**src/rtl/ram_arbiter_pkg.sv**
```systemverilog
// ram_arbiter_pkg
// Shared types and default sizes for the two-port data-RAM arbiter.
//   state_e    : sequencer states (IDLE, ISSUE, DONE)
//   port_e     : requester index (PORT0 = CPU, PORT1 = DMA/debug)
//   DEF_*      : default RAM depth, address width and data width
package ram_arbiter_pkg;

    localparam int DEF_DEPTH = 16;
    localparam int DEF_AW    = 32;
    localparam int DEF_DW    = 32;

    typedef enum logic [1:0] {
        ST_IDLE  = 2'd0,
        ST_ISSUE = 2'd1,
        ST_DONE  = 2'd2
    } state_e;

    typedef enum logic {
        PORT0 = 1'b0,
        PORT1 = 1'b1
    } port_e;

endpackage : ram_arbiter_pkg

```
**src/rtl/ram_arb_pick.sv**
```systemverilog
// ram_arb_pick
// Combinational winner select for the two requesters.
//   RR_EN    : 1 = round-robin on a tie (the port not granted last wins),
//              0 = fixed priority (port 0 always wins a tie)
//   req0_i   : port 0 request
//   req1_i   : port 1 request
//   last_i   : port granted most recently
//   valid_o  : at least one request is pending
//   winner_o : port to grant (meaningful only with valid_o)
module ram_arb_pick
    import ram_arbiter_pkg::*;
#(
    parameter bit RR_EN = 1'b0
) (
    input  logic  req0_i,
    input  logic  req1_i,
    input  port_e last_i,
    output logic  valid_o,
    output port_e winner_o
);

    always_comb begin
        valid_o  = req0_i | req1_i;
        winner_o = PORT0;
        if (req0_i && req1_i) begin
            // On a tie port 0 wins unless round-robin is on and port 0 was served last.
            if (RR_EN && (last_i == PORT0)) begin
                winner_o = PORT1;
            end
        end else if (req1_i) begin
            winner_o = PORT1;
        end
    end

endmodule : ram_arb_pick

```
**src/rtl/ram_arbiter.sv**
```systemverilog
// ram_arbiter
// Serialises load/store traffic from two requesters (port 0 = CPU,
// port 1 = DMA/debug) onto a single-ported data RAM that samples on the
// falling clock edge. One access takes two cycles: ISSUE drives the RAM,
// DONE returns the result. Back-to-back accesses go DONE -> ISSUE directly.
//
// Build option: define RAM_ARB_RR_EN for round-robin arbitration on a tie;
// leave it undefined for fixed priority (port 0 always wins).
//
// Ports:
//   clk, rst_n                 clock, synchronous active-low reset
//   req0/1, we0/1              request and write flag per port
//   addr0/1, wdata0/1          word address and write data per port
//   gnt0/1                     one-cycle pulse, request accepted
//   done0/1, err0/1            one-cycle completion pulse, out-of-range flag
//   rdata0/1                   read result, held until that port's next done
//   ram_r_en, ram_w_en         RAM enables (never both high)
//   ram_addr, ram_wdata        RAM address and write data
//   ram_rdata                  RAM read data, launched on the falling edge
module ram_arbiter
    import ram_arbiter_pkg::*;
#(
    parameter int DEPTH = DEF_DEPTH,
    parameter int AW    = DEF_AW,
    parameter int DW    = DEF_DW
) (
    input  logic          clk,
    input  logic          rst_n,
    input  logic          req0,
    input  logic          we0,
    input  logic [AW-1:0] addr0,
    input  logic [DW-1:0] wdata0,
    input  logic          req1,
    input  logic          we1,
    input  logic [AW-1:0] addr1,
    input  logic [DW-1:0] wdata1,
    output logic          gnt0,
    output logic          gnt1,
    output logic          done0,
    output logic          done1,
    output logic          err0,
    output logic          err1,
    output logic [DW-1:0] rdata0,
    output logic [DW-1:0] rdata1,
    output logic          ram_r_en,
    output logic          ram_w_en,
    output logic [AW-1:0] ram_addr,
    output logic [DW-1:0] ram_wdata,
    input  logic [DW-1:0] ram_rdata
);

`ifdef RAM_ARB_RR_EN
    localparam bit RR_EN = 1'b1;
`else
    localparam bit RR_EN = 1'b0;
`endif

    state_e        state_q, state_d;
    port_e         win_q, win_d;       // port being served
    port_e         last_q, last_d;     // port granted most recently
    logic          cur_we_q, cur_we_d;
    logic          cur_oor_q, cur_oor_d;
    logic          gnt0_q, gnt0_d, gnt1_q, gnt1_d;
    logic          done0_q, done0_d, done1_q, done1_d;
    logic          err0_q, err0_d, err1_q, err1_d;
    logic          ram_r_en_q, ram_r_en_d, ram_w_en_q, ram_w_en_d;
    logic [AW-1:0] ram_addr_q, ram_addr_d;
    logic [DW-1:0] ram_wdata_q, ram_wdata_d;
    logic [DW-1:0] rdata0_q, rdata0_d, rdata1_q, rdata1_d;

    logic          pick_valid;
    port_e         pick_winner;
    logic          start;

    // Request fields of whichever port wins this cycle's arbitration.
    logic          sel_we;
    logic [AW-1:0] sel_addr;
    logic [DW-1:0] sel_wdata;
    logic          sel_oor;

    ram_arb_pick #(
        .RR_EN (RR_EN)
    ) u_pick (
        .req0_i   (req0),
        .req1_i   (req1),
        .last_i   (last_q),
        .valid_o  (pick_valid),
        .winner_o (pick_winner)
    );

    assign sel_we    = (pick_winner == PORT1) ? we1    : we0;
    assign sel_addr  = (pick_winner == PORT1) ? addr1  : addr0;
    assign sel_wdata = (pick_winner == PORT1) ? wdata1 : wdata0;
    assign sel_oor   = (sel_addr >= AW'(DEPTH));

    always_comb begin
        // NOTE: every next-state value gets a hold or idle default before the
        // case below, so no path through this block can infer a latch.
        state_d     = state_q;
        win_d       = win_q;
        last_d      = last_q;
        cur_we_d    = cur_we_q;
        cur_oor_d   = cur_oor_q;
        gnt0_d      = 1'b0;
        gnt1_d      = 1'b0;
        done0_d     = 1'b0;
        done1_d     = 1'b0;
        err0_d      = 1'b0;
        err1_d      = 1'b0;
        ram_r_en_d  = 1'b0;
        ram_w_en_d  = 1'b0;
        ram_addr_d  = ram_addr_q;
        ram_wdata_d = ram_wdata_q;
        rdata0_d    = rdata0_q;
        rdata1_d    = rdata1_q;
        start       = 1'b0;

        unique case (state_q)
            ST_IDLE: begin
                start = pick_valid;
            end
            ST_ISSUE: begin
                // RAM sampled on the falling edge of this cycle; its read data is ready now.
                state_d = ST_DONE;
                if (win_q == PORT0) begin
                    done0_d = 1'b1;
                    err0_d  = cur_oor_q;
                    if (!cur_we_q) begin
                        rdata0_d = cur_oor_q ? '0 : ram_rdata;
                    end
                end else begin
                    done1_d = 1'b1;
                    err1_d  = cur_oor_q;
                    if (!cur_we_q) begin
                        rdata1_d = cur_oor_q ? '0 : ram_rdata;
                    end
                end
            end
            ST_DONE: begin
                // A request still high here is a fresh one: re-arbitrate without idling.
                start = pick_valid;
                if (!pick_valid) begin
                    state_d = ST_IDLE;
                end
            end
            default: begin
                state_d = ST_IDLE;
            end
        endcase

        if (start) begin
            state_d     = ST_ISSUE;
            win_d       = pick_winner;
            last_d      = pick_winner;
            cur_we_d    = sel_we;
            cur_oor_d   = sel_oor;
            gnt0_d      = (pick_winner == PORT0);
            gnt1_d      = (pick_winner == PORT1);
            ram_addr_d  = sel_addr;
            ram_wdata_d = sel_wdata;
            // Out-of-range accesses never touch the RAM; a write is simply dropped.
            ram_r_en_d  = !sel_we && !sel_oor;
            ram_w_en_d  = sel_we && !sel_oor;
        end
    end

    // NOTE: state registers use non-blocking assignments so every flop samples
    // the pre-edge values, independent of statement order.
    always_ff @(posedge clk) begin
        if (!rst_n) begin
            state_q     <= ST_IDLE;
            win_q       <= PORT0;
            last_q      <= PORT1;   // port 0 wins the first tie after reset
            cur_we_q    <= 1'b0;
            cur_oor_q   <= 1'b0;
            gnt0_q      <= 1'b0;
            gnt1_q      <= 1'b0;
            done0_q     <= 1'b0;
            done1_q     <= 1'b0;
            err0_q      <= 1'b0;
            err1_q      <= 1'b0;
            ram_r_en_q  <= 1'b0;
            ram_w_en_q  <= 1'b0;
            ram_addr_q  <= '0;
            ram_wdata_q <= '0;
            rdata0_q    <= '0;
            rdata1_q    <= '0;
        end else begin
            state_q     <= state_d;
            win_q       <= win_d;
            last_q      <= last_d;
            cur_we_q    <= cur_we_d;
            cur_oor_q   <= cur_oor_d;
            gnt0_q      <= gnt0_d;
            gnt1_q      <= gnt1_d;
            done0_q     <= done0_d;
            done1_q     <= done1_d;
            err0_q      <= err0_d;
            err1_q      <= err1_d;
            ram_r_en_q  <= ram_r_en_d;
            ram_w_en_q  <= ram_w_en_d;
            ram_addr_q  <= ram_addr_d;
            ram_wdata_q <= ram_wdata_d;
            rdata0_q    <= rdata0_d;
            rdata1_q    <= rdata1_d;
        end
    end

    assign gnt0      = gnt0_q;
    assign gnt1      = gnt1_q;
    assign done0     = done0_q;
    assign done1     = done1_q;
    assign err0      = err0_q;
    assign err1      = err1_q;
    assign rdata0    = rdata0_q;
    assign rdata1    = rdata1_q;
    assign ram_r_en  = ram_r_en_q;
    assign ram_w_en  = ram_w_en_q;
    assign ram_addr  = ram_addr_q;
    assign ram_wdata = ram_wdata_q;

endmodule : ram_arbiter
```
**config.mk**
```make
export PLATFORM = asap7
export DESIGN_NAME = ram_arbiter
export DESIGN_NICKNAME = d
export VERILOG_FILES = /design/src/rtl/ram_arbiter_pkg.sv /design/src/rtl/ram_arb_pick.sv /design/src/rtl/ram_arbiter.sv
export SDC_FILE = /design/constraint.sdc
export NUM_CORES = 1
export LEC_CHECK = 0
export ABC_CLOCK_PERIOD_IN_PS = 280
export BUFFER_PORTS_ARGS = -buffer_cell BUFx2_ASAP7_75t_R
export CORE_MARGIN = 1
export CORE_UTILIZATION = 30
export CORNER = BC
export DETAILED_ROUTE_END_ITERATION = 10
export SYNTH_ARGS = -nofsm -noshare
export SYNTH_HDL_FRONTEND = slang
export SYNTH_HIERARCHICAL = 1
export SYNTH_MINIMUM_KEEP_SIZE = 0
export SYNTH_SLANG_ARGS = --single-unit
```
**constraint.sdc**
```tcl
# times in ps, capacitances in fF
create_clock -name clk -period 280 [get_ports clk]
set_clock_uncertainty 20 [all_clocks]
set_input_delay 42 -clock clk [delete_from_list [all_inputs] [get_ports clk]]
set_output_delay 42 -clock clk [all_outputs]
set_load 1 [all_outputs]
```
==> flow_summary.yaml, run 1 <==
final_layout:
  final_util: 0.457
  nets: 1417
  layout-drive-gt1-share: 0.597
  antenna_cells: 0
  synthToLayoutAreaGrowth_pct: 49.6
  instances_no_fill: 1392
  nFillCells: 1551
critical_path:
  r2r-start: "win_q$_SDFFE_PN0P_"
  crit_type: "reg -> reg"
  critPathArrivalTime_ps: 243
  reg2reg_depth: 5
  crit_fanout: 29
  startpoint: "win_q$_SDFFE_PN0P_"
  required_ps: 314
  endpoint_kind: "flip-flop"
  crit_path_start_kind: "flip-flop"
clock_network:
  cts_buffers: 17
  cts_tree: "built"
  cts.sinks: 141
  clk_latency_ps: 62
  clkTransAtPathRegs_ps: 13
  cts_root_buf: "BUFx4"
  clockBufferDepth: 2
  cts.htree.levels: 4
  post_cts_resized: 0
  postCtsSetupBuffers: 0
placed_design:
  dp_cells: 1128
  place_ws_ps: 44.6
  routabilityCongestion: 0.547
  dp_hpwl_um: 1840
  io_buffers: 301
global_route:
  track_usage: 0.0834
  grt_pass1_vias: 8376
  grt_max_degree: 67
  overflow: 0
  grt_pass1_wl_um: 4100
die:
  start_util: 0.305
  die_width_um: 19.5
  ios: 302
  die_y_um: 19.5
  core_um2: 302
  dieArea_um2: 382
  rows: 64
detailed_routing:
  vias_per_cell: 6.03
  route.detailed.drc: 0
  num_vias: 8398
  dr.pass1.iters: 4
  routed_wl_um: 2620
  wl_per_cell_um: 1.88
  ant_nets: 0
  first_iter_violations: 115
sta:
  fin_crit_sh: 0.745
  rsz0062_at_grt: "no"
  setup_viol: 0
  period_needed_ps: 209
  finalMaxSlewViolations: 0
  tightest_slew_ps: 116
  final.setup.worst_slack_ps: 71.3
  hold_slack_ps: 3.14
  finalHoldViolations: 0
  fin_setup_tns_ps: 0
  timing.fmax_ghz: 4.79
  relSlewSlack: 0.637
pwr:
  vdd_drop_max_mv: 5.11
  cellLeakagePower_nw: 85.3
  power_density_nw_per_um2: 15500
hold_path:
  hold_path.startpoint: "addr1[15]"
  hold_class: "in -> reg"
  min_path_cells: 5
synthesis:
  yosys_warnings: 33
  synth_nets: 905
  synth_area_um2: 92.3
  synth.avg_cell_area_um2: 0.125
  synth_cells: 739
run_status:
  status: "finished, final reports clean"
flow_run:
  max_cap_violations: 0
## per-stage QoR
| stage | cell area [µm²] | power, mW |
|---|---|---|
| 3_3_place_gp | 115 | 1.23 |
| 5_1_grt | 138 | 2.20 |
| 4_1_cts | 138 | 2.15 |
| 6_report | 138 | 2.14 |
| 3_5_place_dp | 115 | 1.23 |
| 2_1_floorplan | 92.3 | 1.10 |
## critical path: stages, from the launching register on
cell,delay (ps)
DFFHQNx1,46
INVx2,11
OR4x2,50
BUFx6f,29
NAND2x1,13
OA211x2,20
## where the power goes
| part | internal (mW) | switching (mW) | total [mW] | leakage (nW) |
|---|---|---|---|---|
| Clock | 0.513 | 0.340 | 0.853 | 5.32 |
| Combinational | 0.251 | 0.176 | 0.427 | 57.0 |
| Sequential | 0.834 | 0.0258 | 0.859 | 23.0 |
## final cells by class
cell class                      count  area (µm²)  share of cell area
Clock inverter                      9        1.02             0.00739
Multi-Input combinational cell    399        40.4               0.293
Inverter                          145        6.43              0.0466
Clock buffer                       23        4.90              0.0355
Sequential cell                   141        41.1               0.298
Tap cell                          128        3.73              0.0270
Timing Repair Buffer              547        40.4               0.293
## path summary, 6_finish.rpt
check | endpoint | slack [ps]
max | rdata0[25]$_SDFFE_PN0P_ | 71
min | ram_r_en$_SDFF_PN0_ | 3
max reg2reg | rdata0[25]$_SDFFE_PN0P_ | 71
min reg2reg | err0$_SDFF_PP0_ | 23
## routing by layer
metal  routed length (µm)  global-route usage  vias to the layer above
M5                    144              0.0305                        0
M2                   1000               0.175                     4229
M6                      0                   0                        0
M4                    360              0.0544                      151
M1                      -                   -                     3437
M3                   1120               0.152                      581
M7                      0                   0                        -
## state kept, by name, indices dropped and copies added (netlist names)
register / cells
cur_oor_q: 1
cur_we_q: 1
done0: 1
done1: 1
err0: 1
err1: 1
gnt0: 1
gnt1: 1
ram_addr: 32
ram_r_en: 1
ram_w_en: 1
ram_wdata: 32
rdata0: 32
rdata1: 32
state_q: 2
win_q: 1
## repair_timing
| item | in CTS | in global routing |
|---|---|---|
| endpoints found under the hold margin | 133 | 6 |
| hold buffers | 227 | 5 |
| endpoints found under the setup margin | 0 | 0 |
## cell usage in the layout (no fill, tap or decap), types with 8 or more instances in the layout
master and instances:
AO21x1 66, AO22x1 65, AND2x2 102, BUFx2 534, NAND2x1 65, BUFx3 8, OA211x2 64, BUFx10 16
DFFHQNx1 141, INVx1 141
Note: power is estimated with default switching activity, not from simulation.
==> run 2, diff against run 1 <==
- ABC_CLOCK_PERIOD_IN_PS: 280 -> 200
- clock period: 280 -> 200 ps (I/O delays scaled with it)
==> run 2 against run 1 <==
  * Register-to-register slack worse by 62 ps
  * Die area unchanged
  * Worst setup slack worse by 62 ps
  * Sequential share of layout area down 1.7 points
  * Cell area up 5.9%
  * First-iteration DRC count down 13%
  * Flip-flop and latch count unchanged
  * Clock-buffer cell count unchanged
  * Via count up 6.4%
==> flow_summary.yaml, run 2 (synthesis gave the netlist of run 1 again) <==
detailed_routing:
  wl_m2_um: 1050
  first_iter_violations: 100
  dr_wl_m4_um: 335
  ant_nets: 0
  route.detailed.drc: 0
  dr.pass1.iters: 4
  num_vias: 8932
  top_layer: "M5"
  routed_wl_um: 2720
  routed-wl-m3_um: 1190
  wl_per_cell_um: 1.81
  vias_per_cell: 5.94
pwr:
  p_sw_frac: 0.257
  cellLeakagePower_nw: 91.3
  p_sw_mw: 0.780
  internal-power_mw: 2.26
  power_density_nw_per_um2: 20800
  clkPwrFrac: 0.386
  p_comb_frac: 0.219
  vdd_drop_max_mv: 8.90
  p_seq_frac: 0.395
final_layout:
  seq_area_um2: 41.1
  antenna_cells: 0
  layout_commonest_cell: "BUFx2"
  final_util: 0.484
  nFillCells: 1544
  final_area_um2: 146
  multi_input_area_um2: 40.4
  nets: 1529
  final_cell_mix: "BUFx2, INVx1, DFFHQNx1, AND2x2, AO21x1"
  layout-drive-gt1-share: 0.630
  synthToLayoutAreaGrowth_pct: 58.5
global_route:
  grt_pass1_vias: 8288
  grt_pass1_wl_um: 4140
  track_usage: 0.0841
  grt_max_degree: 66
  overflow: 0
clock_network:
  cts_root_buf: "BUFx4"
  post_cts_resized: 0
  clk_latency_ps: 61
  cts_buffers: 17
  clockBufferDepth: 2
  cts.sinks: 141
  cts.htree.levels: 4
  cts_tree: "built"
  clkTransAtPathRegs_ps: 14
hold_path:
  hold_class: "in -> reg"
die:
  start_util: 0.305
  core_um2: 302
  dieArea_um2: 382
  die_width_um: 19.5
  rows: 64
  die_y_um: 19.5
  ios: 302
placed_design:
  place_area_um2: 116
  routabilityCongestion: 0.545
  dp_hpwl_um: 1850
  io_buffers: 301
sta:
  setup_viol: 0
  finalMaxSlewViolations: 0
  rsz0062_at_grt: "no"
  relSlewSlack: 0.739
  tightest_slew_ps: 83.4
  fin_crit_sh: 0.954
  period_needed_ps: 191
  timing.fmax_ghz: 5.24
  finalHoldViolations: 0
critical_path:
  crit_fanout: 31
  crit_type: "reg -> reg"
  endpoint_kind: "flip-flop"
  crit_path_start_kind: "flip-flop"
  required_ps: 236
  critPathArrivalTime_ps: 226
run_status:
  status: "finished, final reports clean"
flow_run:
  max_cap_violations: 0
run 2: metal layers:
metal,up-vias,GRT usage
M7,-,0
M6,0,0
M5,0,0.0309
M4,151,0.0494
M3,567,0.153
M2,4553,0.182
M1,3661,-
run 2: through the flow:
step,total power [mW],hold slack (ps),TNS [ps],setup slack (ps),instances
final,3.04,3.36,0,9.20,1504
after detailed placement,1.73,23.5,-221,-12.6,1137
after global placement,1.73,23.1,-38.3,-10.5,1137
after CTS,3.01,-25.5,0,6.37,1405
after floorplan,1.54,17.7,0,14.3,739
after global routing,3.12,0.350,0,8.50,1504
run 2: timing repair:
| item | CTS | global route |
|---|---|---|
| setup buffers | 0 | 1 |
| hold buffers | 236 | 98 |
| setup endpoints to repair | 0 | 5 |
| endpoints found under the hold margin | 133 | 74 |
run 2: cell type report:
type / count / share of cell area
repair buffers: 659 / 0.335
flip-flops and latches: 141 / 0.281
multi-input cells: 399 / 0.276
inverters: 145 / 0.0440
clock buffers: 23 / 0.0324
well taps: 128 / 0.0255
clock inverters: 9 / 0.00588
run 2: worst paths after layout:
check	from	end	slack, ps	cells past startpoint
setup reg to reg	state_q[0]$_SDFFE_PN0P_	ram_wdata[13]$_SDFFE_PN0P_	9	6
hold reg to reg	win_q$_SDFFE_PN0P_	err0$_SDFF_PP0_	24	1
setup / recovery	state_q[0]$_SDFFE_PN0P_	ram_wdata[13]$_SDFFE_PN0P_	9	6
hold / removal	ram_rdata[19]	rdata0[19]$_SDFFE_PN0P_	3	5
run 2: worst max-delay path, stage by stage, from the launching register on:
cell      delay (ps)
DFFHQNx1          39
NAND2x1           18
OR2x2             22
INVx2             15
BUFx6f            21
AO22x1            26
BUFx2             13
run 2: power groups by stage:
stage,Sequential (mW),Clock (mW),Combinational (mW)
after floorplan,1.23,0,0.308
after global placement,1.23,0,0.495
after detailed placement,1.23,0,0.494
after CTS,1.20,1.19,0.620
after global routing,1.20,1.22,0.699
final,1.20,1.18,0.666
